`config.mk`:
```
export PLATFORM = asap7
export DESIGN_NAME = cnt_multichan_flat
export DESIGN_NICKNAME = d
export VERILOG_FILES = /design/src/rtl/cnt_multichan_pkg.sv /design/src/rtl/cnt_multichan_if.sv /design/src/rtl/cnt_multichan_chan.sv /design/src/rtl/cnt_multichan.sv /design/src/flat_wrapper.sv
export SDC_FILE = /design/constraint.sdc
export NUM_CORES = 1
export LEC_CHECK = 0
export BUFFER_PORTS_ARGS = -buffer_cell BUFx2_ASAP7_75t_R
export CELL_PAD_IN_SITES_DETAIL_PLACEMENT = 2
export CELL_PAD_IN_SITES_GLOBAL_PLACEMENT = 2
export CORE_MARGIN = 2.5
export CORE_UTILIZATION = 33
export CORNER = TC
export DETAILED_ROUTE_END_ITERATION = 10
export GPL_TIMING_DRIVEN = 0
export MAX_ROUTING_LAYER = M5
export PLACE_DENSITY_LB_ADDON = 0.1
export REMOVE_ABC_BUFFERS = 1
export SETUP_SLACK_MARGIN = 5.0
export SYNTH_ARGS = -nofsm -noshare
export SYNTH_HDL_FRONTEND = slang
export SYNTH_SLANG_ARGS = --single-unit
```
`constraint.sdc`:
```
# times in ps, capacitances in fF
create_clock -name iClk -period 415 [get_ports iClk]
set_clock_uncertainty 15 [all_clocks]
set_input_delay 62.25 -clock iClk [delete_from_list [all_inputs] [get_ports iClk]]
set_output_delay 62.25 -clock iClk [all_outputs]
set_load 0.5 [all_outputs]
```
`src/rtl/cnt_multichan_pkg.sv`:
```
// cnt_pkg: shared widths, types and the lowest-zero priority encoder for cnt_multichan.
package cnt_pkg;
  localparam int DEF_BITWIDTH = 8;
  localparam int DEF_NUM_CH = 4;
  localparam int LSZ_MAXW = 64;
  typedef logic [DEF_BITWIDTH-1:0] cnt_t;
  typedef logic [$clog2(DEF_BITWIDTH+1)-1:0] lsz_t;
  function automatic int lszw_f(input int w);
    return $clog2(w + 1);
  endfunction
  // Zero-extended input: an all-ones count of width W yields W.
  function automatic int unsigned lsz_f(input logic [LSZ_MAXW-1:0] v);
    int unsigned r;
    r = LSZ_MAXW;
    for (int i = LSZ_MAXW - 1; i >= 0; i--) if (!v[i]) r = i;
    return r;
  endfunction
endpackage

```
`src/rtl/cnt_multichan_if.sv`:
```
// cnt_multichan_if: control/data bundle for the counter bank; oLsz only with CNT_LSZ_EN.
interface cnt_multichan_if
  import cnt_pkg::*;
#(
  parameter int BITWIDTH = DEF_BITWIDTH,
  parameter int NUM_CH = DEF_NUM_CH
);
  logic [NUM_CH-1:0] iEn;
  logic iClr;
  logic [NUM_CH-1:0] iLoad;
  logic [NUM_CH*BITWIDTH-1:0] iLoadVal;
  logic [NUM_CH-1:0] iDown;
  logic [NUM_CH*BITWIDTH-1:0] oCnt;
  logic [NUM_CH-1:0] oTc;
`ifdef CNT_LSZ_EN
  logic [NUM_CH*lszw_f(BITWIDTH)-1:0] oLsz;
  modport master(output iEn, iClr, iLoad, iLoadVal, iDown, input oCnt, oTc, oLsz);
  modport slave(input iEn, iClr, iLoad, iLoadVal, iDown, output oCnt, oTc, oLsz);
`else
  modport master(output iEn, iClr, iLoad, iLoadVal, iDown, input oCnt, oTc);
  modport slave(input iEn, iClr, iLoad, iLoadVal, iDown, output oCnt, oTc);
`endif
endinterface

```
`src/rtl/cnt_multichan_chan.sv`:
```
// cnt_chan: one counter channel with clear/load/enable priority, wrap or saturate, terminal-count
// pulse and, with CNT_LSZ_EN, a registered lowest-zero index.
module cnt_chan
  import cnt_pkg::*;
#(
  parameter int BITWIDTH = DEF_BITWIDTH,
  parameter int SATURATE = 0,
  parameter int LSZW = lszw_f(BITWIDTH)
) (
  input  logic                clk,
  input  logic                rst_n,
  input  logic                clr_i,
  input  logic                load_i,
  input  logic                en_i,
  input  logic                down_i,
  input  logic [BITWIDTH-1:0] load_val_i,
  output logic [BITWIDTH-1:0] cnt_o,
`ifdef CNT_LSZ_EN
  output logic [LSZW-1:0]     lsz_o,
`endif
  output logic                tc_o
);
  logic [BITWIDTH-1:0] cnt_q, cnt_d, step;
  logic tc_q, tc_d, at_term;
  always_comb begin
    at_term = down_i ? (cnt_q == '0) : (&cnt_q);
    step = down_i ? cnt_q - 1'b1 : cnt_q + 1'b1;
    cnt_d = clr_i ? '0 : load_i ? load_val_i : !en_i ? cnt_q : (SATURATE != 0 && at_term) ? cnt_q : step;
    tc_d = !clr_i && !load_i && en_i && at_term;
  end
  always_ff @(posedge clk) begin
    if (!rst_n) begin
      cnt_q <= '0;
      tc_q <= 1'b0;
    end else begin
      cnt_q <= cnt_d;
      tc_q <= tc_d;
    end
  end
`ifdef CNT_LSZ_EN
  logic [LSZW-1:0] lsz_q;
  always_ff @(posedge clk) lsz_q <= !rst_n ? '0 : LSZW'(lsz_f(LSZ_MAXW'(cnt_d)));
  assign lsz_o = lsz_q;
`endif
  assign cnt_o = cnt_q;
  assign tc_o = tc_q;
endmodule

```
`src/rtl/cnt_multichan.sv`:
```
// cnt_multichan: NUM_CH independent counters behind one interface; define CNT_LSZ_EN for oLsz.
module cnt_multichan
  import cnt_pkg::*;
#(
  parameter int BITWIDTH = DEF_BITWIDTH,
  parameter int NUM_CH = DEF_NUM_CH,
  parameter int SATURATE = 0
) (
  input logic iClk,
  input logic iRstN,
  cnt_multichan_if.slave bus
);
  localparam int LSZW = lszw_f(BITWIDTH);
  for (genvar c = 0; c < NUM_CH; c++) begin : g_ch
    cnt_chan #(.BITWIDTH(BITWIDTH), .SATURATE(SATURATE), .LSZW(LSZW)) u_chan (
      .clk        (iClk),
      .rst_n      (iRstN),
      .clr_i      (bus.iClr),
      .load_i     (bus.iLoad[c]),
      .en_i       (bus.iEn[c]),
      .down_i     (bus.iDown[c]),
      .load_val_i (bus.iLoadVal[c*BITWIDTH +: BITWIDTH]),
      .cnt_o      (bus.oCnt[c*BITWIDTH +: BITWIDTH]),
`ifdef CNT_LSZ_EN
      .lsz_o      (bus.oLsz[c*LSZW +: LSZW]),
`endif
      .tc_o       (bus.oTc[c])
    );
  end
endmodule

```
`src/flat_wrapper.sv`:
```
// flat-port wrapper written by rule: the top's interface ports become plain ports
module cnt_multichan_flat import cnt_pkg::*;
#(
  parameter int BITWIDTH = DEF_BITWIDTH,
  parameter int NUM_CH = DEF_NUM_CH,
  parameter int SATURATE = 0
)
  (iClk, iRstN, bus_iEn, bus_iClr, bus_iLoad, bus_iLoadVal, bus_iDown, bus_oCnt, bus_oTc);
  cnt_multichan_if #(.BITWIDTH(BITWIDTH), .NUM_CH(NUM_CH)) bus_i ();
  input logic iClk;
  input logic iRstN;
  input wire logic [$bits(bus_i.iEn)-1:0] bus_iEn;
  input wire logic [$bits(bus_i.iClr)-1:0] bus_iClr;
  input wire logic [$bits(bus_i.iLoad)-1:0] bus_iLoad;
  input wire logic [$bits(bus_i.iLoadVal)-1:0] bus_iLoadVal;
  input wire logic [$bits(bus_i.iDown)-1:0] bus_iDown;
  output wire logic [$bits(bus_i.oCnt)-1:0] bus_oCnt;
  output wire logic [$bits(bus_i.oTc)-1:0] bus_oTc;
  assign bus_i.iEn = bus_iEn;
  assign bus_i.iClr = bus_iClr;
  assign bus_i.iLoad = bus_iLoad;
  assign bus_i.iLoadVal = bus_iLoadVal;
  assign bus_i.iDown = bus_iDown;
  assign bus_oCnt = bus_i.oCnt;
  assign bus_oTc = bus_i.oTc;
  cnt_multichan #(.BITWIDTH(BITWIDTH), .NUM_CH(NUM_CH), .SATURATE(SATURATE)) u_core (.iClk(iClk), .iRstN(iRstN), .bus(bus_i));
endmodule
```
==> reports/metrics.json, run 1 <==
{
  "finish": {
    "n_fill_cell": 846,
    "seq_area_um2": 10.5,
    "drive_gt1_share_pct": 42.8,
    "multi_input_comb_area_um2": 27.0,
    "finalNetCount": 483,
    "diodes": 0,
    "syn_to_final_growth_pct": 15.2
  },
  "floorplanning": {
    "core.rowCount": 41,
    "die_area_um2": 267,
    "floorplan.core_area_um2": 125,
    "fp.dieW_um": 16.4,
    "floorplan.initialDensity_pct": 34.0,
    "io_pins": 83,
    "die_height_um": 16.4
  },
  "clock_network": {
    "cts-resized-gates": 0,
    "cts_buffer_depth": 2,
    "clkTransAtPathRegs_ps": 23,
    "cts.sink_count": 36,
    "cts_hold_repair.buffers": 0,
    "cts_h_tree_lvls": 2,
    "tritoncts": "done",
    "cts-buffers-inserted": 5,
    "cts_setup_buffers": 0,
    "cts-root-buf": "BUFx4_ASAP7_75t_R",
    "worstSkewPairLatency_ps": 57
  },
  "route": {
    "wl_per_cell_um": 2.29,
    "top_layer": "M5",
    "drc": 0,
    "drt-initial-drc-count": 59,
    "route.vias.total": 3465,
    "m2_length_um": 441,
    "remaining_antenna_violation_count": 0,
    "detailroute.wirelength.m3_um": 535,
    "m4_length_um": 113,
    "detail_route.first_pass.iterations": 4,
    "via_per_inst": 6.77,
    "drt_wl_total_mm": 1.17
  },
  "setup_path": {
    "crit_path_start_kind": "flop",
    "crit_path_max_fanout": 7,
    "cp_data_arrival_time_ps": 372,
    "reg2regPathDepth": 7,
    "timing.rr.start": "u_core.g_ch[0].u_chan.cnt_o[1]$_SDFFE_PP0P_",
    "worst-r2r-setup-slack_ps": 84,
    "crit_required_ps": 456,
    "end_kind": "flop",
    "worstReg2RegEnd": "u_core.g_ch[0].u_chan.cnt_o[4]$_SDFFE_PP0P_",
    "critical_path_class": "flop to flop"
  },
  "power": {
    "seqPwrFrac_pct": 45.8,
    "p_comb_share_pct": 31.6,
    "internal_power_w": 0.000176,
    "vdd.ir_drop.worst_mv": 2.82,
    "powerDensity_nw_per_um2": 5220,
    "switchingPower_w": 0.0000794,
    "clock_power_share_pct": 22.6,
    "power.share.switching_pct": 31.1,
    "total_leakage_power_nw": 39.6,
    "power_w": 0.000256
  },
  "timing": {
    "unrepaired_setup_endpoints_after_global_routing": "false",
    "max-slew-margin-rel_pct": 57.1,
    "final_min_period_over_clock_period_pct": 79.8,
    "report.final.setup_viol": 0,
    "finalHoldViolCount": 0,
    "worst_pin_slew_ps": 137,
    "peak_freq_mhz": 3020,
    "layout_setup_ws_ps": 83.8,
    "final.min_clock_period_ps": 331,
    "setup-tns-final_ps": 0,
    "final_max_slew_viol_count": 0
  },
  "global_routing": {
    "global_route.overflow_total": 0,
    "largest_net_degree_at_the_start_of_global_routing": 38,
    "grtUsageTotal_pct": 6.94,
    "grt_first_pass_wirelength_mm": 1.81,
    "first_global_vias": 3460
  },
  "synthesis": {
    "synth_comb_area_leader": "simple AND/OR/NAND/NOR gates",
    "adder_and_majority_gate_portion_of_the_synthesized_area_pct": 1.92,
    "synthesis.instances": 374,
    "syn_std_cell_area_um2": 42.5,
    "synthXorXnorAreaFrac_pct": 8.33,
    "synth-compound-area-share_pct": 16.7,
    "synth_sequential_area_ratio_pct": 24.7,
    "netlist-cell-type-count": 29,
    "synth_simple_gate_area_share_pct": 36.6,
    "syn-mean-instance-area_um2": 0.114,
    "synthesis.yosys.warnings": 1,
    "ff_latch_count_synth": 36
  },
  "min_path": {
    "hold_path_end": "u_core.g_ch[2].u_chan.cnt_o[4]$_SDFFE_PP0P_",
    "hold_class": "primary input to flop",
    "worstHoldStart": "bus_iLoadVal[20]",
    "timing.hold.worst_path_depth": 3
  },
  "placed_design": {
    "portBuffers": 82,
    "pre_cts_ws_ps": 83.3,
    "dp.final_hpwl_um": 893,
    "gp_congestion": 0.524
  },
  "flow_run": {
    "max_cap_check_violation_count": 0
  },
  "status": {
    "outcome": "finished, final reports clean"
  }
}
==> layer usage <==
| metal | vias up | GRT usage, % |
|---|---|---|
| M1 | 1380 | - |
| M2 | 1882 | 10.2 |
| M3 | 144 | 10.4 |
| M4 | 59 | 3.01 |
| M5 | 0 | 2.54 |
| M6 | 0 | - |
| M7 | - | - |
==> synthesized netlist by cell type <==
cell type             count  area share, %
NAND3x1_ASAP7_75t_R       8            3.0
OR5x1_ASAP7_75t_R         5            1.4
AND3x1_ASAP7_75t_R       18            3.7
OR2x2_ASAP7_75t_R        12            2.5
AND2x2_ASAP7_75t_R       27            5.6
OA22x2_ASAP7_75t_R        4            1.4
BUFx3_ASAP7_75t_R         2           0.41
BUFx2_ASAP7_75t_R        27            4.6
XNOR2x1_ASAP7_75t_R       1           0.41
NOR3x1_ASAP7_75t_R        4            1.5
NAND2x1_ASAP7_75t_R      12            2.5
NOR2x1_ASAP7_75t_R       18            3.7
DFFHQNx1_ASAP7_75t_R     36             25
AO21x1_ASAP7_75t_R       15            3.1
AND5x1_ASAP7_75t_R        6            1.6
INVx1_ASAP7_75t_R        56            5.8
OA211x2_ASAP7_75t_R      13            3.6
INVx2_ASAP7_75t_R         2           0.27
FAx1_ASAP7_75t_R          4            1.9
AO221x1_ASAP7_75t_R       6            2.1
XNOR2x2_ASAP7_75t_R      21            7.9
AOI21x1_ASAP7_75t_R       2           0.55
AO22x1_ASAP7_75t_R        3           0.93
OA21x2_ASAP7_75t_R       18            4.3
AO32x1_ASAP7_75t_R        3           0.82
OR3x1_ASAP7_75t_R        18            3.7
AND4x1_ASAP7_75t_R       23            5.5
BUFx6f_ASAP7_75t_R        2           0.69
OR4x1_ASAP7_75t_R         8            1.9
==> logic make-up (layout without fill, tap and decap cells) <==
family,after synthesis,after routing
and+or+nand+nor,159,159
buffers and inverters,89,145
AOI/OAI and AO/OA,64,64
DFF,36,36
xor gates and xnor gates,22,22
adders and majority gates,4,4
==> through the flow <==
step | hold WS, ps | std cells | utilization [%] | instance area, um2
2_1_floorplan | 54.5 | 343 | - | 40.1
3_3_place_gp | 70.3 | 507 | 38.8 | 48.4
3_5_place_dp | 70.3 | 507 | 38.8 | 48.4
4_1_cts | 8.75 | 512 | 39.2 | 49.0
5_1_grt | 8.56 | 512 | 39.2 | 49.0
6_report | 11.1 | 512 | 39.2 | 49.0
==> registers in the layout (all words and copies together) (netlist names) <==
signal / count
u_core.g_ch.u_chan.cnt_o: 32
u_core.g_ch.u_chan.tc_o: 4
==> power groups by stage <==
stage	Sequential, W	Clock [W]	Combinational (W)
after floorplan	0.000120	0	0.0000583
after global placement	0.000121	0	0.0000807
after detailed placement	0.000121	0	0.0000818
after CTS	0.000117	0.0000596	0.0000820
after global routing	0.000118	0.0000630	0.0000858
final	0.000117	0.0000577	0.0000808
==> critical path, stage by stage (launching register included) <==
cell,delay (ps)
DFFHQNx1_ASAP7_75t_R,76
INVx1_ASAP7_75t_R,30
FAx1_ASAP7_75t_R,60
AND2x2_ASAP7_75t_R,37
AO32x1_ASAP7_75t_R,28
XNOR2x2_ASAP7_75t_R,36
AO221x1_ASAP7_75t_R,28
AND2x2_ASAP7_75t_R,20
==> placed cells by master, fill, tap and decap left out, drive strengths merged, types with 12 or more instances in the layout <==
master  instances
OA211          13
INV            58
AO21           15
XNOR2          22
OA21           18
AND4           23
OR3            18
OR2            12
AND3           18
DFFHQN         36
BUF            87
AND2           27
NOR2           18
NAND2          12
==> layout make-up <==
type | instances | share of cell area, %
well taps | 82 | 4.88
inverters | 58 | 5.24
clock buffers | 5 | 1.04
repair buffers | 82 | 12.2
flip-flops and latches | 36 | 21.4
multi-input cells | 249 | 55.2
==> worst max path at each step <==
stage,from,end,cells after the start
final,u_core.g_ch[0].u_chan.cnt_o[1]$_SDFFE_PP0P_,u_core.g_ch[0].u_chan.cnt_o[4]$_SDFFE_PP0P_,7
after global routing,u_core.g_ch[0].u_chan.cnt_o[0]$_SDFFE_PP0P_,u_core.g_ch[0].u_chan.cnt_o[4]$_SDFFE_PP0P_,7
after CTS,u_core.g_ch[0].u_chan.cnt_o[1]$_SDFFE_PP0P_,u_core.g_ch[0].u_chan.cnt_o[4]$_SDFFE_PP0P_,7
after detailed placement,u_core.g_ch[2].u_chan.cnt_o[1]$_SDFFE_PP0P_,u_core.g_ch[2].u_chan.cnt_o[6]$_SDFFE_PP0P_,7
after global placement,u_core.g_ch[2].u_chan.cnt_o[1]$_SDFFE_PP0P_,u_core.g_ch[2].u_chan.cnt_o[6]$_SDFFE_PP0P_,7
after floorplan,u_core.g_ch[0].u_chan.cnt_o[1]$_SDFFE_PP0P_,u_core.g_ch[0].u_chan.cnt_o[4]$_SDFFE_PP0P_,7
(Power assumes the default switching activity.)
==> run 2: changes to the inputs <==
Settings changed: CORE_UTILIZATION 33 to 30.
Clock period 415 ps to 270 ps, I/O delays scaled along.
==> reports/metrics.json, run 2 (synthesis gave the netlist of run 1 again) <==
{
  "finish": {
    "drive_gt1_share_pct": 50.2,
    "n_fill_cell": 908,
    "diodes": 0,
    "stdcell_count": 548,
    "layout.cell_area.non_filler_um2": 52.1,
    "largest_register_ff_count": 32,
    "layout_commonest_cell": "BUFx2_ASAP7_75t_R",
    "syn_to_final_growth_pct": 22.6,
    "finalNetCount": 513,
    "layout_common_cells": "BUFx2_ASAP7_75t_R, INVx1_ASAP7_75t_R, DFFHQNx1_ASAP7_75t_R"
  },
  "timing": {
    "layout_setup_ws_ps": -14.6,
    "final_max_slew_viol_count": 0,
    "peak_freq_mhz": 3510,
    "max-slew-margin-rel_pct": 56.8,
    "final_min_period_over_clock_period_pct": 105,
    "finalHoldViolCount": 0,
    "final.min_clock_period_ps": 285,
    "worst_pin_slew_ps": 138,
    "unrepaired_setup_endpoints_after_global_routing": "true",
    "report.final.setup_viol": 8,
    "worst_hold_margin_ps": 3.01
  },
  "placed_design": {
    "gp_congestion": 0.516,
    "placed_inst_area_um2": 48.6,
    "dp.final_hpwl_um": 902,
    "portBuffers": 82,
    "place_inst": 511
  },
  "floorplanning": {
    "fp.dieW_um": 16.9,
    "io_pins": 83,
    "floorplan.initialDensity_pct": 31.0,
    "floorplan.core_area_um2": 137,
    "die_height_um": 16.9,
    "core.rowCount": 43,
    "die_area_um2": 286
  },
  "status": {
    "violations": "negative setup slack",
    "outcome": "finished, violations left"
  },
  "power": {
    "vdd.ir_drop.worst_mv": 1.96,
    "power.share.switching_pct": 29.9,
    "powerDensity_nw_per_um2": 8130,
    "switchingPower_w": 0.000127,
    "seqPwrFrac_pct": 42.0,
    "total_leakage_power_nw": 45.0,
    "clock_power_share_pct": 26.0,
    "internal_power_w": 0.000297,
    "p_comb_share_pct": 32.0
  },
  "setup_path": {
    "reg2regPathDepth": 7,
    "crit_required_ps": 300,
    "critical_path_class": "flop to flop",
    "cp_slowest_cell": "DFFHQNx2_ASAP7_75t_R",
    "worst-r2r-setup-slack_ps": -15,
    "timing.rr.start": "u_core.g_ch[2].u_chan.cnt_o[1]$_SDFFE_PP0P_",
    "end_kind": "flop",
    "cp_data_arrival_time_ps": 314,
    "worst_path_most_repeated_cell": "AND4x1_ASAP7_75t_R",
    "slowest_stage_delay_on_critical_path_ps": 63,
    "worstReg2RegEnd": "u_core.g_ch[2].u_chan.cnt_o[6]$_SDFFE_PP0P_",
    "path_cells": "INVx2, FAx1, AND4x1, AO32x1, AND2x2, OR3x1, AND4x1",
    "crit_path_max_fanout": 3,
    "crit_path_start_kind": "flop"
  },
  "clock_network": {
    "cts-root-buf": "BUFx4_ASAP7_75t_R",
    "cts.sink_count": 36,
    "cts_buffer_depth": 2,
    "clkTransAtPathRegs_ps": 23,
    "worstSkewPairLatency_ps": 57,
    "cts_h_tree_lvls": 2,
    "tritoncts": "done",
    "cts-buffers-inserted": 5
  },
  "route": {
    "m2_length_um": 472,
    "wl_per_cell_um": 2.18,
    "drc": 0,
    "route.vias.total": 3527,
    "detailroute.wirelength.m3_um": 540,
    "via_per_inst": 6.44,
    "remaining_antenna_violation_count": 0,
    "drt-initial-drc-count": 58,
    "drt_wl_total_mm": 1.19,
    "m4_length_um": 112,
    "detail_route.first_pass.iterations": 4
  },
  "global_routing": {
    "grt_first_pass_wirelength_mm": 1.87,
    "largest_net_degree_at_the_start_of_global_routing": 38,
    "grtUsageTotal_pct": 6.65,
    "first_global_vias": 3692,
    "global_route.overflow_total": 0
  },
  "min_path": {
    "hold_class": "primary input to flop",
    "timing.hold.worst_path_depth": 3,
    "hold_path_end": "u_core.g_ch[0].u_chan.cnt_o[1]$_SDFFE_PP0P_",
    "worstHoldStart": "bus_iLoadVal[1]"
  },
  "flow_run": {
    "max_cap_check_violation_count": 0
  }
}
-- run 2: cell types whose count changed in the layout (fill, tap and decap cells not counted) --
cell,change
BUFx2_ASAP7_75t_R,+11
DFFHQNx2_ASAP7_75t_R,+8
INVx2_ASAP7_75t_R,+8
BUFx10_ASAP7_75t_R,+1
INVx1_ASAP7_75t_R,-8
BUFx3_ASAP7_75t_R,+19
BUFx6f_ASAP7_75t_R,+1
DFFHQNx1_ASAP7_75t_R,-8
-- run 2: worst max path at each step --
stage	from	endpoint	slack [ps]	depth (start not counted)
detailed placement	u_core.g_ch[2].u_chan.cnt_o[1]$_SDFFE_PP0P_	u_core.g_ch[2].u_chan.cnt_o[6]$_SDFFE_PP0P_	-64	7
global route	u_core.g_ch[2].u_chan.cnt_o[1]$_SDFFE_PP0P_	u_core.g_ch[2].u_chan.cnt_o[6]$_SDFFE_PP0P_	-25	7
CTS	u_core.g_ch[1].u_chan.cnt_o[0]$_SDFFE_PP0P_	u_core.g_ch[1].u_chan.cnt_o[6]$_SDFFE_PP0P_	-18	7
global placement	u_core.g_ch[2].u_chan.cnt_o[1]$_SDFFE_PP0P_	u_core.g_ch[2].u_chan.cnt_o[6]$_SDFFE_PP0P_	-61	7
floorplan	u_core.g_ch[0].u_chan.cnt_o[1]$_SDFFE_PP0P_	u_core.g_ch[0].u_chan.cnt_o[4]$_SDFFE_PP0P_	-40	7
finish	u_core.g_ch[2].u_chan.cnt_o[1]$_SDFFE_PP0P_	u_core.g_ch[2].u_chan.cnt_o[6]$_SDFFE_PP0P_	-15	7
-- run 2: layout make-up --
type	instances	area (um2)	area share, %
clock buffer	7	0.787	1.51
inverter	58	2.68	5.15
tap	86	2.51	4.81
timing repair buffer	112	8.51	16.3
sequential	36	10.6	20.4
multi-input combinational	249	27.0	51.8
-- run 2: timing repair --
action	4_1_cts	5_1_grt
pin swaps	25	11
setup endpoints to repair	17	17
setup buffers	14	7
hold buffers	10	0
resized for setup	15	3
hold endpoints to repair	10	0
-- run 2: worst max-delay path: cells and delay by family, from the launching register on --
| family | cells | cell delay [ps] |
|---|---|---|
| simple gates | 4 | 111 |
| flops | 1 | 63 |
| fa+ha+maj | 1 | 44 |
| compound gates | 1 | 25 |
| buf+inv | 1 | 14 |
-- run 2: routing by layer --
metal | vias to the layer above | global-route usage (%) | part of all wire (%)
M1 | 1442 | - | -
M2 | 1892 | 10.1 | 40
M3 | 140 | 9.96 | 45
M4 | 53 | 2.94 | 9.4
M5 | 0 | 2.00 | 5.7
M6 | 0 | - | 0
M7 | - | - | 0
-- run 2: power by group through the flow --
stage | clock network [W] | logic (W) | registers, W
final | 0.000110 | 0.000136 | 0.000178
after global routing | 0.000117 | 0.000144 | 0.000179
after CTS | 0.000113 | 0.000136 | 0.000178
after detailed placement | 0 | 0.000126 | 0.000186
after global placement | 0 | 0.000125 | 0.000186
after floorplan | 0 | 0.0000896 | 0.000184
-- run 2: per-stage QoR --
step	util, %	setup WS, ps	power, W	TNS [ps]
global placement	35.4	-61.0	0.000311	-682
finish	38.0	-14.6	0.000424	-66.8
CTS	37.5	-18.3	0.000427	-80.0
global route	38.0	-25.3	0.000441	-174
floorplan	-	-40.4	0.000274	-379
detailed placement	35.4	-63.5	0.000312	-715
==> run 3: changes to the inputs <==
Settings changed: CORE_ASPECT_RATIO set to 0.75, CTS_CLUSTER_SIZE set to 28.
==> reports/metrics.json, run 3 (synthesis gave the netlist of run 1 again) <==
{
  "status": {
    "outcome": "finished, violations left",
    "violations": "negative setup slack"
  },
  "clock_network": {
    "cts_buffer_depth": 2,
    "cts-buffers-inserted": 5,
    "cts_h_tree_lvls": 2,
    "clkTransAtPathRegs_ps": 24,
    "tritoncts": "done",
    "worstSkewPairLatency_ps": 57,
    "cts-root-buf": "BUFx4_ASAP7_75t_R",
    "cts.sink_count": 36
  },
  "floorplanning": {
    "floorplan.initialDensity_pct": 31.2,
    "die_area_um2": 287,
    "io_pins": 83,
    "floorplan.core_area_um2": 136,
    "die_height_um": 15.3,
    "fp.dieW_um": 18.7,
    "core.rowCount": 37
  },
  "timing": {
    "final.min_clock_period_ps": 286,
    "setup-tns-final_ps": -59.7,
    "max-slew-margin-rel_pct": 57.5,
    "layout_setup_ws_ps": -15.6,
    "final_max_slew_viol_count": 0,
    "final_min_period_over_clock_period_pct": 106,
    "report.final.setup_viol": 9,
    "finalHoldViolCount": 0,
    "unrepaired_setup_endpoints_after_global_routing": "true",
    "worst_pin_slew_ps": 136,
    "peak_freq_mhz": 3500
  },
  "route": {
    "drt_wl_total_mm": 1.20,
    "drc": 0,
    "m4_length_um": 111,
    "detail_route.first_pass.iterations": 3,
    "detailroute.wirelength.m3_um": 505,
    "wl_per_cell_um": 2.25,
    "via_per_inst": 6.61,
    "drt-initial-drc-count": 102,
    "route.vias.total": 3516,
    "m2_length_um": 502,
    "top_layer": "M5",
    "remaining_antenna_violation_count": 0
  },
  "global_routing": {
    "grtUsageTotal_pct": 6.59,
    "global_route.overflow_total": 0,
    "first_global_vias": 3588,
    "grt_first_pass_wirelength_mm": 1.85,
    "largest_net_degree_at_the_start_of_global_routing": 38
  },
  "finish": {
    "n_fill_cell": 862,
    "largest_register_ff_count": 32,
    "diodes": 0,
    "layout_commonest_cell": "BUFx2_ASAP7_75t_R",
    "drive_gt1_share_pct": 49.8,
    "finalNetCount": 508,
    "syn_to_final_growth_pct": 20.5,
    "layout.cell_area.non_filler_um2": 51.2,
    "layout_common_cells": "BUFx2_ASAP7_75t_R, INVx1_ASAP7_75t_R, DFFHQNx1_ASAP7_75t_R"
  },
  "setup_path": {
    "crit_path_max_fanout": 4,
    "cp_num_buf_inv": 1,
    "worstReg2RegEnd": "u_core.g_ch[1].u_chan.cnt_o[6]$_SDFFE_PP0P_",
    "end_kind": "flop",
    "slowest_stage_delay_on_critical_path_ps": 63,
    "timing.rr.start": "u_core.g_ch[1].u_chan.cnt_o[1]$_SDFFE_PP0P_",
    "crit_required_ps": 302,
    "worst-r2r-setup-slack_ps": -16,
    "cp_slowest_cell": "DFFHQNx2_ASAP7_75t_R",
    "worst_path_most_repeated_cell": "AND4x1_ASAP7_75t_R",
    "crit_start": "u_core.g_ch[1].u_chan.cnt_o[1]$_SDFFE_PP0P_",
    "path_cells": "INVx2, FAx1, AND4x1, AND3x1, OA21x2, OR3x1, AND4x1",
    "critical_path_class": "flop to flop",
    "critical_path.top_delay_family": "simple AND/OR/NAND/NOR gates",
    "crit_path_start_kind": "flop",
    "reg2regPathDepth": 7,
    "cp_data_arrival_time_ps": 318
  },
  "placed_design": {
    "portBuffers": 82,
    "gp_congestion": 0.537,
    "placed_inst_area_um2": 48.2,
    "dp.final_hpwl_um": 906
  },
  "flow_run": {
    "max_cap_check_violation_count": 0
  },
  "min_path": {
    "timing.hold.worst_path_depth": 3,
    "hold_path_end": "u_core.g_ch[1].u_chan.cnt_o[5]$_SDFFE_PP0P_",
    "hold_class": "primary input to flop",
    "worstHoldStart": "bus_iLoadVal[13]"
  },
  "power": {
    "vdd.ir_drop.worst_mv": 1.62,
    "total_leakage_power_nw": 43.7,
    "powerDensity_nw_per_um2": 8180
  }
}
[run 3: changes by cell type in the layout (fill, tap and decap cells not counted)]
cell | before | now
BUFx6f_ASAP7_75t_R | 1 | 0
BUFx10_ASAP7_75t_R | 1 | 0
BUFx4f_ASAP7_75t_R | 0 | 1
BUFx3_ASAP7_75t_R | 19 | 14
BUFx2_ASAP7_75t_R | 93 | 95
[run 3: stage by stage]
stage / utilization, % / total power (W) / worst slack (ps) / hold slack [ps] / std cells
global placement: 35.3 / 0.000311 / -60.3 / 52.6 / 499
global route: 37.5 / 0.000435 / -24.8 / 0.583 / 532
finish: 37.5 / 0.000419 / -15.6 / 3.99 / 532
CTS: 37.3 / 0.000423 / -17.7 / 0.0631 / 528
floorplan: - / 0.000274 / -40.4 / 32.8 / 343
detailed placement: 35.3 / 0.000312 / -63.4 / 54.7 / 499
[run 3: timing repair]
action,in CTS,in global routing
setup buffers,12,3
resized for setup,14,2
endpoints found under the setup margin,16,15
pin swaps,23,12
hold buffers,9,2
gates cloned,0,0
hold endpoints to repair,9,2
[run 3: worst max-delay path by stage]
stage,end,slack [ps],cells after the start
floorplan,u_core.g_ch[0].u_chan.cnt_o[4]$_SDFFE_PP0P_,-40,7
global placement,u_core.g_ch[1].u_chan.cnt_o[6]$_SDFFE_PP0P_,-60,7
detailed placement,u_core.g_ch[1].u_chan.cnt_o[6]$_SDFFE_PP0P_,-63,7
CTS,u_core.g_ch[1].u_chan.cnt_o[6]$_SDFFE_PP0P_,-18,7
global route,u_core.g_ch[1].u_chan.cnt_o[6]$_SDFFE_PP0P_,-25,7
finish,u_core.g_ch[1].u_chan.cnt_o[6]$_SDFFE_PP0P_,-16,7
[run 3: cell type report]
cell class                      count  area, um2  area share (%)
Clock buffer                        8      0.773            1.51
Multi-Input combinational cell    249       27.0            52.7
Tap cell                           74       2.16            4.21
Sequential cell                    36       10.6            20.7
Inverter                           58       2.68            5.23
Timing Repair Buffer              107       8.00            15.6
[run 3: power by group]
group	total [W]	internal [W]	switching, W
clock	0.000107	0.0000476	0.0000593
combinational	0.000134	0.0000765	0.0000577
sequential	0.000178	0.000166	0.0000116
total	0.000419	0.000290	0.000129
[run 3: metal layers]
layer  vias to the layer above  track usage (%)
M1                        1433                -
M2                        1902             10.8
M3                         127             9.13
M4                          54             2.61
M5                           0             2.36
M6                           0                -
M7                           -                -
[run 3: worst min-delay path: stages]
cell                delay, ps
BUFx2_ASAP7_75t_R          15
OR2x2_ASAP7_75t_R          21
AND4x1_ASAP7_75t_R         16
